**config.mk**
```make
export PLATFORM = ihp-sg13g2
export DESIGN_NAME = vector_seq_gen
export DESIGN_NICKNAME = d
export VERILOG_FILES = /design/src/rtl/vecseq_pkg.sv /design/src/rtl/vecseq_prog_ram.sv /design/src/rtl/vector_seq_gen.sv
export SDC_FILE = /design/constraint.sdc
export NUM_CORES = 1
export LEC_CHECK = 0
export BUFFER_PORTS_ARGS = -buffer_cell sg13g2_buf_2
export CORE_MARGIN = 25
export CORE_UTILIZATION = 30
export DETAILED_ROUTE_END_ITERATION = 6
export SYNTH_ARGS = -nofsm -noshare
export SYNTH_HDL_FRONTEND = slang
export SYNTH_SLANG_ARGS = --single-unit
```
**constraint.sdc**
```tcl
create_clock -name i_clk -period 2 [get_ports i_clk]
set_input_delay 0.2 -clock i_clk [delete_from_list [all_inputs] [get_ports i_clk]]
set_output_delay 0.2 -clock i_clk [all_outputs]
set_load 0.03 [all_outputs]
```
**src/rtl/vecseq_pkg.sv**
```systemverilog
// Shared opcode and state definitions for the programmable DAC waveform sequencer.
package vecseq_pkg;

    localparam int unsigned OP_W = 3;

    localparam logic [OP_W-1:0] OP_NOP  = 3'd0;
    localparam logic [OP_W-1:0] OP_HOLD = 3'd1;
    localparam logic [OP_W-1:0] OP_INCR = 3'd2;
    localparam logic [OP_W-1:0] OP_DECR = 3'd3;
    localparam logic [OP_W-1:0] OP_SET  = 3'd4;
    localparam logic [OP_W-1:0] OP_LOOP = 3'd5;
    localparam logic [OP_W-1:0] OP_HALT = 3'd6;

    typedef enum logic {
        StIdle = 1'b0,
        StRun  = 1'b1
    } state_e;

    // Opcodes whose duration is set by the parameter and tracked with the rep counter.
    function automatic logic is_multi_cycle(input logic [OP_W-1:0] op);
        return (op == OP_HOLD) || (op == OP_INCR) || (op == OP_DECR);
    endfunction

endpackage

```
**src/rtl/vecseq_prog_ram.sv**
```systemverilog
// Program store: synchronous write port, combinational read at the program counter, no reset.
module vecseq_prog_ram
    import vecseq_pkg::*;
#(
    parameter int unsigned PARAM_W = 8,
    parameter int unsigned DEPTH   = 8,
    parameter int unsigned AW      = $clog2(DEPTH)
) (
    input  logic               i_clk,
    input  logic               i_we,
    input  logic [AW-1:0]      i_waddr,
    input  logic [OP_W-1:0]    i_wop,
    input  logic [PARAM_W-1:0] i_wparam,
    input  logic [AW-1:0]      i_raddr,
    output logic [OP_W-1:0]    o_rop,
    output logic [PARAM_W-1:0] o_rparam
);

    logic [OP_W+PARAM_W-1:0] r_mem [DEPTH];
    logic [OP_W+PARAM_W-1:0] w_rdata;

    always_ff @(posedge i_clk) begin
        if (i_we) begin
            r_mem[i_waddr] <= {i_wop, i_wparam};
        end
    end

    assign w_rdata  = r_mem[i_raddr];
    assign o_rop    = w_rdata[OP_W+PARAM_W-1:PARAM_W];
    assign o_rparam = w_rdata[PARAM_W-1:0];

endmodule

```
**src/rtl/vector_seq_gen.sv**
```systemverilog
// Programmable single-channel DAC waveform sequencer, one instruction step per clock.
// Define VECSEQ_SAT_EN to make INCR/DECR saturate instead of wrapping.
module vector_seq_gen
    import vecseq_pkg::*;
#(
    parameter int unsigned DAC_W   = 8,
    parameter int unsigned PARAM_W = 8,
    parameter int unsigned DEPTH   = 8,
    localparam int unsigned AW     = $clog2(DEPTH)
) (
    input  logic               i_clk,
    input  logic               i_reset,
    input  logic               i_start,
    input  logic               i_prog_we,
    input  logic [AW-1:0]      i_prog_addr,
    input  logic [OP_W-1:0]    i_prog_op,
    input  logic [PARAM_W-1:0] i_prog_param,
    output logic               o_busy,
    output logic               o_done,
    output logic [DAC_W-1:0]   o_dac_out,
    output logic [AW-1:0]      o_pc_out
);

    state_e             r_state;
    logic               r_busy;
    logic               r_done;
    logic [DAC_W-1:0]   r_dac;
    logic [AW-1:0]      r_pc;
    logic [PARAM_W-1:0] r_rep;

    logic [OP_W-1:0]    w_op;
    logic [PARAM_W-1:0] w_param;
    logic               w_prog_we;
    logic               w_param_zero;
    logic               w_step_done;
    logic [AW-1:0]      w_pc_inc;
    logic [AW-1:0]      w_loop_pc;
    logic [DAC_W-1:0]   w_dac_inc;
    logic [DAC_W-1:0]   w_dac_dec;
    logic [DAC_W-1:0]   w_dac_set;

    // Writes are locked out while a program runs so the executing code cannot change under it.
    assign w_prog_we = i_prog_we && !r_busy;

    vecseq_prog_ram #(
        .PARAM_W (PARAM_W),
        .DEPTH   (DEPTH),
        .AW      (AW)
    ) u_prog_ram (
        .i_clk    (i_clk),
        .i_we     (w_prog_we),
        .i_waddr  (i_prog_addr),
        .i_wop    (i_prog_op),
        .i_wparam (i_prog_param),
        .i_raddr  (r_pc),
        .o_rop    (w_op),
        .o_rparam (w_param)
    );

    assign w_param_zero = (w_param == '0);
    // A zero count behaves as a single step, so it finishes on its first cycle.
    assign w_step_done  = w_param_zero || (r_rep == (w_param - PARAM_W'(1)));
    assign w_pc_inc     = r_pc + AW'(1);
    assign w_loop_pc    = AW'(w_param);
    assign w_dac_set    = DAC_W'(w_param);

`ifdef VECSEQ_SAT_EN
    assign w_dac_inc = (r_dac == {DAC_W{1'b1}}) ? r_dac : r_dac + DAC_W'(1);
    assign w_dac_dec = (r_dac == '0)            ? r_dac : r_dac - DAC_W'(1);
`else
    assign w_dac_inc = r_dac + DAC_W'(1);
    assign w_dac_dec = r_dac - DAC_W'(1);
`endif

    always_ff @(posedge i_clk) begin
        if (i_reset) begin
            r_state <= StIdle;
            r_busy  <= 1'b0;
            r_done  <= 1'b0;
            r_dac   <= '0;
            r_pc    <= '0;
            r_rep   <= '0;
        end else begin
            r_done <= 1'b0;
            case (r_state)
                StIdle: begin
                    if (i_start) begin
                        r_state <= StRun;
                        r_busy  <= 1'b1;
                        r_pc    <= '0;
                        r_rep   <= '0;
                    end
                end
                StRun: begin
                    if (is_multi_cycle(w_op)) begin
                        if (w_step_done) begin
                            r_pc  <= w_pc_inc;
                            r_rep <= '0;
                        end else begin
                            r_rep <= r_rep + PARAM_W'(1);
                        end
                    end
                    case (w_op)
                        OP_INCR: begin
                            if (!w_param_zero) begin
                                r_dac <= w_dac_inc;
                            end
                        end
                        OP_DECR: begin
                            if (!w_param_zero) begin
                                r_dac <= w_dac_dec;
                            end
                        end
                        OP_HOLD: begin
                        end
                        OP_SET: begin
                            r_dac <= w_dac_set;
                            r_pc  <= w_pc_inc;
                        end
                        OP_LOOP: begin
                            r_pc <= w_loop_pc;
                        end
                        OP_HALT: begin
                            r_state <= StIdle;
                            r_busy  <= 1'b0;
                            r_done  <= 1'b1;
                        end
                        default: begin
                            // NOP and the reserved opcode
                            r_pc <= w_pc_inc;
                        end
                    endcase
                end
                default: begin
                    r_state <= StIdle;
                    r_busy  <= 1'b0;
                end
            endcase
        end
    end

    assign o_busy    = r_busy;
    assign o_done    = r_done;
    assign o_dac_out = r_dac;
    assign o_pc_out  = r_pc;

endmodule

```
Word-level counts from Yosys, hierarchy flattened --
Memories as Yosys holds them, arrays and structs flattened. A register that Yosys moved wholly into a read port is not among the register bits. Index checks and enable logic that the tools add are counted.
Storage, ports and cells: bits in registers 22, logic and storage cells 63, output and inout bits 13, input port bits 18, memories kept 1, memory bits (writable) 88
Memories:
- u_prog_ram.r_mem | depth 8, bits a word 11, read ports 1, clocked after memory_dff 1, wr ports 1, line vecseq_prog_ram.sv:19 | logic [OP_W+PARAM_W-1:0] r_mem [DEPTH];
Cells by class: bitwise logic cells 1, reductions and logical operators 13, mux-type cells 23, $add $sub $neg 5, equality and inequality tests 14
Operators by type and width (number):
- 8-bit 2-to-1 mux | 5
- 8-bit case mux with 3 select lines | 1
- 8-bit by 1-bit adder with 8-bit output (second input constant) | 2
- 8-bit case mux with 2 select lines | 1
- 8-bit by 1-bit subtractor with 8-bit output (second input constant) | 2
- 3-bit 2-to-1 mux | 5
- 3-bit case mux with 2 select lines | 2
- 3-bit equality test (second input constant) | 3
- 8-bit equality test | 1
- 8-bit zero test | 1
- 1-bit 2-to-1 mux | 7
- 3-bit by 2-bit equality test with 1-bit output (second input constant) | 2
- 2-bit inequality test (second input constant) | 3
- 3-bit by 2-bit inequality test with 1-bit output (second input constant) | 2
- 2-bit by 1-bit inequality test with 1-bit output (second input constant) | 2
- 1-bit case mux with 2 select lines | 2
- 2-bit AND reduction | 2
- 4-bit AND reduction | 1
- 4-bit OR reduction | 1
- 3-bit by 1-bit adder with 3-bit output (second input constant) | 1
- 3-bit by 1-bit equality test with 1-bit output (second input constant) | 1
- 1-bit logical OR | 3
- 3-bit AND reduction | 1
- 3-bit nonzero test | 1
- other kinds (4) | 4

Logic depth before layout (Yosys ltp) --
Gate-level depths: netlist of run 1.
depth after elaboration 9, depth in mapped cells 13, mapped depth without buffers 9

By module --
Synthesis of run 1 repeated with hierarchy kept, for this count alone.
Unflattened totals: cell total of the unflattened synthesis 461, area total of the unflattened synthesis 10360.0 um^2
By module, submodules not included:
- vecseq_prog_ram | seq. area each 4311.0 um^2, instances 1, cells each 238, area each 7362.8 um^2
- vector_seq_gen | seq. area each 1077.8 um^2, instances 1, cells each 223, area each 2997.2 um^2

Worst setup path before layout of run 1 --
OpenSTA, ideal clock, no wires.
kind register to register, from register with a tool-made name, to register with a tool-made name, stages on the path, launching flop included 14, required time 1.874 ns, setup slack 0.050 ns, period minus slack after synthesis 1.950 ns, arrival 1.823 ns, buffers on the path 4, setup time 0.126 ns, cell sequence dfrbpq_1 buf_8 buf_16 mux4_1 mux2_1 buf_4 nor4_2 xnor2_1 or3_1 a221oi_1 a21o_1 buf_8 mux2_1 a21oi_2

==> results of run 1 <==
==> critical path, stage by stage, from the launching register on <==
cell and delay (ps):
dfrbpq_2 210, buf_16 90, buf_4 120, mux4_1 240
mux2_2 170, xor2_1 130, and3_1 150, o21ai_1 70
a221oi_1 170, a21o_1 200, mux2_1 190, a21oi_2 70
==> cells by family (layout without fill, tap and decap cells) <==
| group | Yosys count | after routing |
|---|---|---|
| AOI/OAI and AO/OA | 41 | 41 |
| xor gates and xnor gates | 19 | 19 |
| buffers and inverters | 53 | 171 |
| DFF | 113 | 113 |
| muxes | 127 | 127 |
| other | 1 | 113 |
| and+or+nand+nor | 111 | 111 |
==> repair_timing <==
action,in CTS,in global routing
resized for setup,4,22
setup buffers,1,3
endpoints found under the setup margin,18,22
pin swaps,3,13
==> registers in the layout, indices dropped and copies added, names as in the netlist, named ones only <==
name              count
o_busy                1
o_dac_out             8
o_done                1
o_pc_out              3
r_rep                 8
r_state               1
u_prog_ram.r_mem     88
==> Yosys cell counts (2+ instances only) <==
cell	number
a221oi_1	2
or2_1	9
a21oi_1	14
dfrbpq_1	113
nor2_1	31
xnor2_1	9
xor2_1	10
buf_4	6
nand3b_1	3
nor2b_1	11
mux4_1	22
or3_1	3
nand4_1	3
nand2b_1	6
and2_1	4
buf_8	3
nor3_1	10
nand3_1	10
a22oi_1	7
mux2_1	105
inv_1	11
buf_1	28
buf_2	4
o21ai_1	15
nand2_1	17
a21oi_2	2
==> report_power, final <==
part / switching (mW) / internal (mW) / total (mW)
sequential: 0.177 / 3.69 / 3.86
combinational: 0.578 / 0.763 / 1.34
clock: 0.939 / 2.39 / 3.33
==> worst max path at each step <==
stage / start / end / slack (ps) / cells past startpoint
3_5_place_dp: register / r_rep[7] / -40 / 12
5_1_grt: register / r_rep[1] / -80 / 13
2_1_floorplan: register / register / 50 / 13
3_3_place_gp: register / r_rep[6] / -30 / 13
6_report: register / o_pc_out[0] / 60 / 11
4_1_cts: register / o_pc_out[0] / 10 / 11
==> routing by layer <==
layer   vias up  track usage
Metal5        -            0
Metal4        0            0
Metal3       18       0.0732
Metal2     1688        0.105
Metal1     2100            -
==> layout by cell type (no fill, tap or decap), types with 10 or more instances in the layout <==
cell      instances
xor2_1           10
nor2b_1          11
nor2_1           30
buf_8            37
mux2_1          101
dfrbpq_1        112
mux4_1           22
a21oi_1          10
buf_1            42
nand2_1          17
buf_16           17
o21ai_1          15
tiehi           113
buf_2            42
inv_1            26
nor3_1           10
nand3_1          10
==> cell type report <==
| cell class | instances | area share |
|---|---|---|
| clock inverters | 15 | 0.00611 |
| flip-flops and latches | 113 | 0.414 |
| clock buffers | 49 | 0.113 |
| repair buffers | 96 | 0.0694 |
| inverters | 11 | 0.00448 |
| multi-input cells | 298 | 0.332 |
| tie cells | 113 | 0.0614 |
==> through the flow <==
step	util	hold slack [ps]	instance area [sq um]	std cells	TNS [ps]
global route	0.396	28.2	13400	695	-1020
finish	0.396	41.0	13400	695	0
floorplan	-	253	11300	577	0
global placement	0.345	301	11600	627	-300
detailed placement	0.345	310	11600	627	-404
CTS	0.393	20.5	13200	692	0
==> run summary, run 1 <==
The via count of the first global-routing pass came out at 4133. The share of synthesized cell area in and, or, nand and nor gates came out at 0.0929. Counting flops and latches in the post-synthesis netlist gives 113.

The path with the worst hold slack has its endpoint at o_dac_out[6]. Across all setup checks in the final design, the least slack found is 59.4 ps. The number of nets in the layout came out at 700. The die span in x came out at 237 microns. The insertion delay to the later sink of the worst-skew pair is 360 ps.

The register-to-register setup slack is 60 ps. In the routed layout, each cell is associated on average with a via count of 5.48. The signal arrival time at the worst endpoint is 2170 ps. The number of hold violations in the final report came out at 0.

The max-fanout violation count came to 1. The number of tap instances came out at 0. The synthesized area per cell is 22.5 sq um. The final period utilization is 0.970. The highest fanout seen on the critical path is 8. The area enclosed by the die boundary came out at 0.0560 sq mm. Across all layers, the routed design uses 3806 vias. For this run, the number of Yosys warnings is 1.

The final reports fail on fanout limit. Prior to clock tree synthesis, the placed netlist has a worst setup slack of -36.9 ps. By area the synthesized netlist is led by dfrbpq_1 53%, mux2_1 18%, mux4_1 8.0%. The filler cells instantiated in the layout total 2002. The number of pins with negative max-slew slack in the final report is 0. The number of rows in the core area is 48. The routed wire length on Metal4 came out at 55 microns. The number of design-rule violations left by the first detailed-router iteration came out at 127. Setup repair after global routing could not meet its margin everywhere.

In this run the top signal layer used is Metal4. The DRC violation count after routing is 0. The kind of start point of the critical path is a register.

The reported max-cap violation count came out at 0. The clock buffer count from CTS came out at 49. The clock tree root driver cell is buf_8. The Metal3 routed wirelength is 7940 microns. The critical path is of the reg2reg type. The global-route wire length before repair came out at 27800 microns.

The final critical delay including setup and external delays is 1940 ps. For the final database, setup skew stands at 3.84 ps. The number of cells on the worst reg-to-reg path is 11. The signed area change from the synthesized netlist to the final layout is 27.9%. The number of iterations in the first detailed-routing pass is 4. The initial antenna violation count was 0. The total standard cell area after synthesis is 0.0104 sq mm.

The count of cell types in the netlist is 33. The combined area of the multi-input logic cells came out at 0.00443 sq mm. The estimated wirelength of the detail-placed design came out at 12900 microns. The residual antenna-violating net count after detailed routing came out at 0.

The area fraction in compound gates after synthesis came out at 0.0392. The length of routed wiring on Metal2 came out at 9840 microns. The worst hold path passes through 2 cells.

The effective utilization at floorplan is 0.310. dfrbpq_1 takes more of the synthesized area than any other cell. The cell leakage power came out at 1370 nW. The synthesized instance count is 465. The path class of the tightest hold or removal check is in2reg. In the final layout, the share of cells above drive strength 1 is 0.167. TritonCTS built the clock tree. The area fraction of the dominant cell type after synthesis came out at 0.530. The startpoint of the tightest hold check path is i_reset. 31 I/O pins were placed.

The total wire length after detailed routing came out at 17800 microns. The clock transition at the register clock pins on the worst setup and hold paths after CTS is 20 ps. Of the synthesized area, sequential elements account for 0.530. The routability congestion estimate came out at 0.501. The maximum level of the CTS H-tree is 5. After synthesis, the largest family of logic cells by area is multiplexers. The worst register-to-register path ends at o_pc_out[0].

The total track usage is 0.0439. STA classifies the critical path endpoint as a register. The cts-stage hold buffer count came out at 0. The peak clock frequency supported by timing came out at 515 MHz. The number of buffer cells added on primary ports is 30. The run finished, with violations left.

In this run the power density over the cells is 638 mW/mm^2. The design draws 8.53 mW. The average detailed-routed wire length per instance came out at 25.7 microns. The die outline height came out at 237 microns. The total global routing overflow is 0. The mux cell area share after synthesis is 0.263. In this run the tightest slew margin relative to its limit is 0.815. The number of sinks handled by clock tree synthesis is 113. The slew at the pin closest to its max-slew limit came out at 465 ps. Setup violations remaining at the end of the flow were counted as 0.

Of the total synthesized cell area, the portion taken by XOR and XNOR cells is 0.0264. The combined flip-flop and latch cell area is 0.00554 sq mm. The worst path required time is 2230 ps. VDD sags by at most 0.00583 V. The total core area is 0.0337 sq mm. The most used flip-flop cell after synthesis is dfrbpq_1.

The maximum buffer depth of the clock tree came out at 3. 0 antenna diodes ended up in the layout. The largest net degree at the start of global routing came out at 17.
No activity file was read; power rests on OpenSTA's default activity.
==> run 2: changes to the inputs <==
- PLACE_DENSITY_LB_ADDON: unset -> 0.15
==> run summary, run 2 (synthesis gave the netlist of run 1 again) <==
The largest register by flop count is u_prog_ram.r_mem. The share of total power consumed by net switching came out at 0.198 (-0.000936). The clock group share of total power is 0.389 (about the same). The share of layout cells above drive strength 1 came to 0.159 (-0.00759). The sum of buffers and inverters on the critical path was 2 (unchanged). The DRC violation count after routing came out at 0 (unchanged).

The number of pins with negative max-slew slack in the final report is 0 (unchanged). The combinational power share came out at 0.157 (about the same). The clock transition at the register clock pins on the worst setup and hold paths after CTS is 20 ps (about the same). The total wire length after detailed routing is 18700 microns (+5.0%). Setup repair after global routing could not meet its margin everywhere. STA classifies the critical path endpoint as a register. The final critical delay including setup and external delays came out at 1920 ps (-18.4 ps). The worst min-delay path class is in2reg. The clock buffer count from CTS came out at 49 (unchanged). The switching power is 1.68 mW (-0.63%). The number of rows in the core area was 48 (unchanged). The longest individual stage delay on the worst path came out at 230 ps (about the same). The fraction of power consumed by sequential logic was 0.454 (about the same).

The category of cells accounting for the largest share of critical-path delay is simple AND/OR/NAND/NOR gates. The number of iterations in the first detailed-routing pass came out at 4 (unchanged). The worst setup path is of the reg2reg kind. The total core area came out at 0.0337 sq mm (unchanged). The number of buffer cells added on primary ports came out at 30 (unchanged). The signal arrival time at the worst endpoint is 2150 ps (-20 ps). The total global routing overflow is 0 (unchanged). The cell leakage power is 1360 nW (-0.78%). The startpoint identified for the worst hold timing path is i_start. The number of tap instances came out at 0 (unchanged). The total track usage is 0.0458 (+0.00196). In the layout the commonest cells are 113 x tiehi, 111 x dfrbpq_1, 101 x mux2_1. The maximum buffer depth of the clock tree came out at 3 (unchanged). The max-fanout violation count is 1 (unchanged). The signed area change from the synthesized netlist to the final layout is 28.3%. The maximum vdd ir drop came out at 0.0112 V (+92%). The worst setup path is launched from a register. The total I/O pin count was 31 (unchanged). The peak clock frequency supported by timing came out at 520 MHz (+0.96%). The number of design-rule violations left by the first detailed-router iteration came to 165 (+30%). The insertion delay to the later sink of the worst-skew pair came out at 370 ps (about the same). The final standard cell area without fillers came to 0.0134 sq mm (+0.31%). The number of hold violations in the final report came out at 0 (unchanged). The effective utilization at floorplan is 0.310 (unchanged). The maximum level of the CTS H-tree is 5 (unchanged). The worst-case hold slack is 74.6 ps (+33.6 ps). The worst slew margin relative to its limit came out at 0.866 (+0.0512).

The highest fanout seen on the critical path was 8 (unchanged). The post-layout total power is 8.52 mW (-0.16%). The final reports fail on fanout limit. The library cell used most frequently in the layout, excluding fill and tap cells, is tiehi. The initial antenna violation count came out at 0 (unchanged). The average detailed-routed wire length per instance is 26.6 microns (+3.8%). TritonCTS built the clock tree.

The number of sinks handled by clock tree synthesis is 113 (unchanged). The residual antenna-violating net count after detailed routing came out at 0 (unchanged). The number of endpoints failing setup at the final stage came out at 0 (unchanged). The antenna diode count is 0 (unchanged). The signal on the critical path passes through buf_8 > buf_8 > mux4_1 > mux2_2 > nand3b_1 > or3_1 > or3_1 > mux2_1 > nor2b_1 > o21ai_1 > a21oi_1. The global-route wire length before repair came out at 28600 microns (+3.1%). The final period utilization is 0.961 (-0.00918). The worst path required time came out at 2230 ps (about the same). The area enclosed by the die boundary came to 0.0560 sq mm (unchanged). Clock tree synthesis selected as its root buffer the cell buf_8.

The setup skew after layout was 17.6 ps (+13.8 ps). The cell-internal power is 6.83 mW (about the same). The run finished, with violations left. The estimated wirelength of the detail-placed design came to 14200 microns (+10%). The number of nets in the layout came out at 708 (+1.1%). The slew at the pin closest to its max-slew limit came out at 337 ps (-128 ps). The routability congestion estimate is 0.500 (-0.18%). The power per cell area came out at 635 mW/mm^2 (-0.47%).

The die outline height is 237 microns (unchanged). The largest net degree at the start of global routing came to 17 (unchanged). The placement-stage cell area came out at 0.0117 sq mm (+0.91%). The core utilization of the finished layout came out at 0.398 (+0.00124). The number of flip-flops in the largest register is 88 (unchanged). The reported max-cap violation count is 0 (unchanged).

The via count of the first global-routing pass came out at 4112 (-0.51%). The via count is 3818 (+0.32%). The die span in x came to 237 microns (unchanged). Among all stages on the critical path, the largest delay is contributed by mux4_1. The mean number of vias per cell is 5.43 (-0.83%).
==> run 2: cell count changes in the layout (fill, tap and decap cells not counted), moves of 2 or more <==
cell / delta
nor2b_2: +2
a21oi_2: -4
a21oi_1: +4
buf_8: +2
nor2b_1: -2
buf_1: +12
buf_2: -5
==> run 2: area by class of cell <==
type / instances / area, sq um
clock buffer: 49 / 1500
clock inverter: 15 / 81.6
fill: 2046 / 20300
inverter: 11 / 59.9
multi-input combinational: 298 / 4430
sequential: 113 / 5540
tie: 113 / 820
timing repair buffer: 104 / 973
==> run 2: worst paths after layout <==
| check | slack [ps] | cells after the start | endpoint |
|---|---|---|---|
| worst min-delay path | 70 | 3 | r_state |
| worst max register to register | 80 | 11 | o_dac_out[6] |
| worst min register to register | 310 | 2 | o_dac_out[7] |
| worst max-delay path | 80 | 11 | o_dac_out[6] |
==> run 2: metrics by stage <==
| step | setup TNS (ps) | cells | worst slack (ps) |
|---|---|---|---|
| 2_1_floorplan | 0 | 577 | 50.2 |
| 3_3_place_gp | 0 | 635 | 17.8 |
| 3_5_place_dp | -8.48 | 635 | -4.36 |
| 4_1_cts | 0 | 702 | 0.124 |
| 5_1_grt | -1260 | 703 | -90.0 |
| 6_report | 0 | 703 | 77.7 |
==> run 2: power by group through the flow <==
stage,Sequential [mW],Clock [mW],Combinational (mW)
finish,3.87,3.31,1.34
global route,3.91,3.49,1.48
CTS,3.87,3.36,1.33
detailed placement,3.89,0,1.31
global placement,3.89,0,1.29
floorplan,3.84,0,1.00
==> run 2: worst min-delay path, stage by stage <==
cell and delay, ps:
buf_2 60, nor2_1 90, nor3_1 60
==> run 2: repair_timing <==
item	in CTS	in global routing
hold endpoints to repair	1	0
endpoints found under the setup margin	4	22
pin swaps	3	5
hold buffers	1	0
gates resized for setup	2	13
setup buffers	2	1
==> run 2: per-layer routing <==
metal | routed length (microns) | track usage | vias to the layer above | part of all wire
Metal1 | - | - | 2112 | -
Metal2 | 10400 | 0.111 | 1689 | 0.56
Metal3 | 8190 | 0.0756 | 17 | 0.44
Metal4 | 86 | 0 | 0 | 0.0046
Metal5 | 0 | 0 | - | 0
==> run 3: changes to the inputs <==
- CORE_MARGIN: 25 -> unset
- SETUP_SLACK_MARGIN: unset -> 0.2
- SLEW_MARGIN: unset -> 40
==> run summary, run 3 (synthesis gave the netlist of run 1 again) <==
For hold timing, the worst endpoint is r_state. The area enclosed by the die boundary is 0.0491 sq mm (-12%). The DRC violation count after routing is 0 (unchanged). The core utilization of the finished layout came out at 0.400 (+0.00257). The worst slew margin relative to its limit came out at 0.779 (-0.0868).

The number of placed instances with taps included came to 626 (-1.4%). The highest fanout seen on the critical path is 5 (-3). The antenna diode count is 0 (unchanged). The number of design-rule violations left by the first detailed-router iteration was 104 (-37%).

The die span in x came to 222 microns (-6.3%). The number of sinks handled by clock tree synthesis came out at 113 (unchanged). Leaving out fill and tap cells, the most frequent cells in the layout are 113 x tiehi, 112 x dfrbpq_1, 102 x mux2_1. The maximum buffer depth of the clock tree is 3 (unchanged). The initial antenna violation count was 0 (unchanged). The fraction of power consumed by sequential logic is 0.452 (-0.002). The slowest stage of the critical path belongs to the cell mux4_1. The worst hold path cell count is 3 (unchanged). The Metal2 capacity usage during global routing is 0.131 (+0.0201). The cell sitting at the root of the clock tree is a buf_8. The routability congestion estimate is 0.454 (-9.1%). The power per cell area came to 633 mW/mm^2 (-0.34%). The number of tap instances came out at 0 (unchanged). The switching power came out at 1.71 mW (+1.6%). The reported max-cap violation count is 0 (unchanged). The total wire length after detailed routing is 19200 microns (+2.6%). The largest register by flop count is u_prog_ram.r_mem. The register-to-register setup slack is 90 ps (about the same).

The global-route track usage on Metal3 is 0.0877 (+0.0121). The signal on the critical path passes through buf_8 > mux4_1 > mux2_1 > buf_2 > xor2_1 > mux2_1 > nand3b_1 > a221oi_1 > a21o_2 > mux2_1 > a21oi_2. The final period utilization is 0.955 (-0.00648).

The clock transition at the register clock pins on the worst setup and hold paths after CTS is 20 ps (about the same). The insertion delay to the later sink of the worst-skew pair is 370 ps (about the same). The number of nets in the layout is 709 (+0.14%). The residual antenna-violating net count after detailed routing came out at 0 (unchanged). The max-fanout violation count came out at 1 (unchanged).

The die outline height is 222 microns (-6.3%). The largest net degree at the start of global routing came out at 17 (unchanged). The longest individual stage delay on the worst path was 240 ps (about the same). The cell-internal power was 6.86 mW (+0.31%).

The total track usage came to 0.0537 (+0.00790). The global routing stage identified its most utilized layer as Metal2. The clock buffer count from CTS is 49 (unchanged). TritonCTS built the clock tree.

The slew at the pin closest to its max-slew limit came out at 554 ps (+218 ps). The checks that failed: fanout limit. The total global routing overflow is 0 (unchanged). The total number of cells along the worst setup path is 11 (unchanged). The peak clock frequency supported by timing came out at 524 MHz (+0.68%). The setup skew after layout is 4.00 ps (-13.6 ps). Among the stages of the critical path, the cell type that occurs most often is mux2_1. Broken down by cell family, the worst path's largest delay share belongs to multiplexers. The share of total power consumed by net switching is 0.200 (+0.00199). The number of pins with negative max-slew slack in the final report is 0 (unchanged).

The number of hold violations in the final report was 0 (unchanged). STA classifies the critical path endpoint as a register. The signed area change from the synthesized netlist to the final layout is 29.5%. The via count of the first global-routing pass was 4188 (+1.8%). The number of flip-flops in the largest register is 88 (unchanged). In this run the most critical hold path is launched from i_start. The sum of buffers and inverters on the critical path is 2 (unchanged).

The run finished, with violations left. The via count came out at 3950 (+3.5%). The signal arrival time at the worst endpoint came to 2140 ps (about the same). The global-route wire length before repair is 29300 microns (+2.4%). The combinational power share is 0.162 (+0.005). The worst min-delay path class is in2reg.

The mean number of vias per cell came out at 5.61 (+3.3%). The maximum vdd ir drop is 0.00780 V (-30%). The total core area is 0.0338 sq mm (+0.26%).

The kind of start point of the critical path is a register. Setup repair after global routing could not meet its margin everywhere. The number of rows in the core area was 48 (unchanged). The cell leakage power was 1360 nW (+0.23%). Leaving out fill and tap cells, the most frequent cell in the layout is tiehi. The estimated wirelength of the detail-placed design came out at 14100 microns (-0.29%). The count of non-filler cells in the finished layout is 704 (+0.14%). The final critical delay including setup and external delays is 1910 ps (-13.0 ps). The share of layout cells above drive strength 1 came out at 0.166 (+0.00688).

The average detailed-routed wire length per instance is 27.3 microns (+2.5%). The start-to-end type of the worst setup path is reg2reg. The effective utilization at floorplan is 0.309 (-0.000799). The Metal4 track utilization from global routing came out at 0 (unchanged). The number of cells traversed by the worst register-to-register path is 11 (unchanged). The number of endpoints failing setup at the final stage was 0 (unchanged). The total I/O pin count is 31 (unchanged). The clock group share of total power is 0.387 (-0.002). The number of buffer cells added on primary ports is 30 (unchanged). The maximum level of the CTS H-tree is 5 (unchanged).

The number of fill cells came out at 2044 (-0.098%). The number of iterations in the first detailed-routing pass is 4 (unchanged). The worst path required time is 2230 ps (about the same).
run 3: cell count changes in the layout (fill, tap and decap cells not counted), sizes merged:
cell,delta
dlygate4sd3,+2
buf,-1
run 3: layout make-up:
cell class	count	area (sq um)	share of cell area
inverter	11	65.3	0.00483
tie	113	820	0.0606
clock inverter	15	81.6	0.00604
timing repair buffer	105	1080	0.0798
sequential	113	5540	0.409
clock buffer	49	1500	0.111
multi-input combinational	298	4440	0.328
run 3: stage by stage:
step / area, sq um / power, mW / setup TNS [ps] / worst slack [ps] / hold slack (ps)
6_report: 13500 / 8.57 / 0 / 90.7 / 80.3
2_1_floorplan: 11300 / 4.85 / 0 / 66.0 / 253
5_1_grt: 13500 / 8.91 / -916 / -77.0 / 56.0
4_1_cts: 13400 / 8.57 / 0 / 53.3 / 52.5
3_5_place_dp: 11700 / 5.18 / -39.8 / -13.5 / 310
3_3_place_gp: 11700 / 5.15 / 0 / 2.79 / 308
run 3: worst min-delay path, delay by kind of cell:
family / cells / cell delay, ps
AND/OR/NAND/NOR: 2 / 150
buffers and inverters: 1 / 60
run 3: layer usage:
layer	share of wire	wire length (microns)
Metal5	0	0
Metal4	0.012	234
Metal3	0.44	8450
Metal2	0.55	10500
run 3: timing repair:
action,4_1_cts,5_1_grt
endpoints found under the hold margin,1,0
setup buffers,4,7
hold buffers,3,0
setup endpoints to repair,22,22
resized for setup,10,19
pin swaps,6,19
run 3: power by group through the flow:
stage / logic [mW] / registers (mW) / clock network, mW
global placement: 1.27 / 3.89 / 0
floorplan: 1.01 / 3.84 / 0
detailed placement: 1.28 / 3.90 / 0
CTS: 1.33 / 3.88 / 3.37
global route: 1.52 / 3.91 / 3.48
finish: 1.38 / 3.87 / 3.31
run 3: worst max path at each step:
stage | start | endpoint | slack [ps]
5_1_grt | register | r_rep[1] | -80
4_1_cts | register | register | 50
2_1_floorplan | register | register | 70
3_3_place_gp | register | register | 3
3_5_place_dp | register | o_pc_out[1] | -10
6_report | register | register | 90
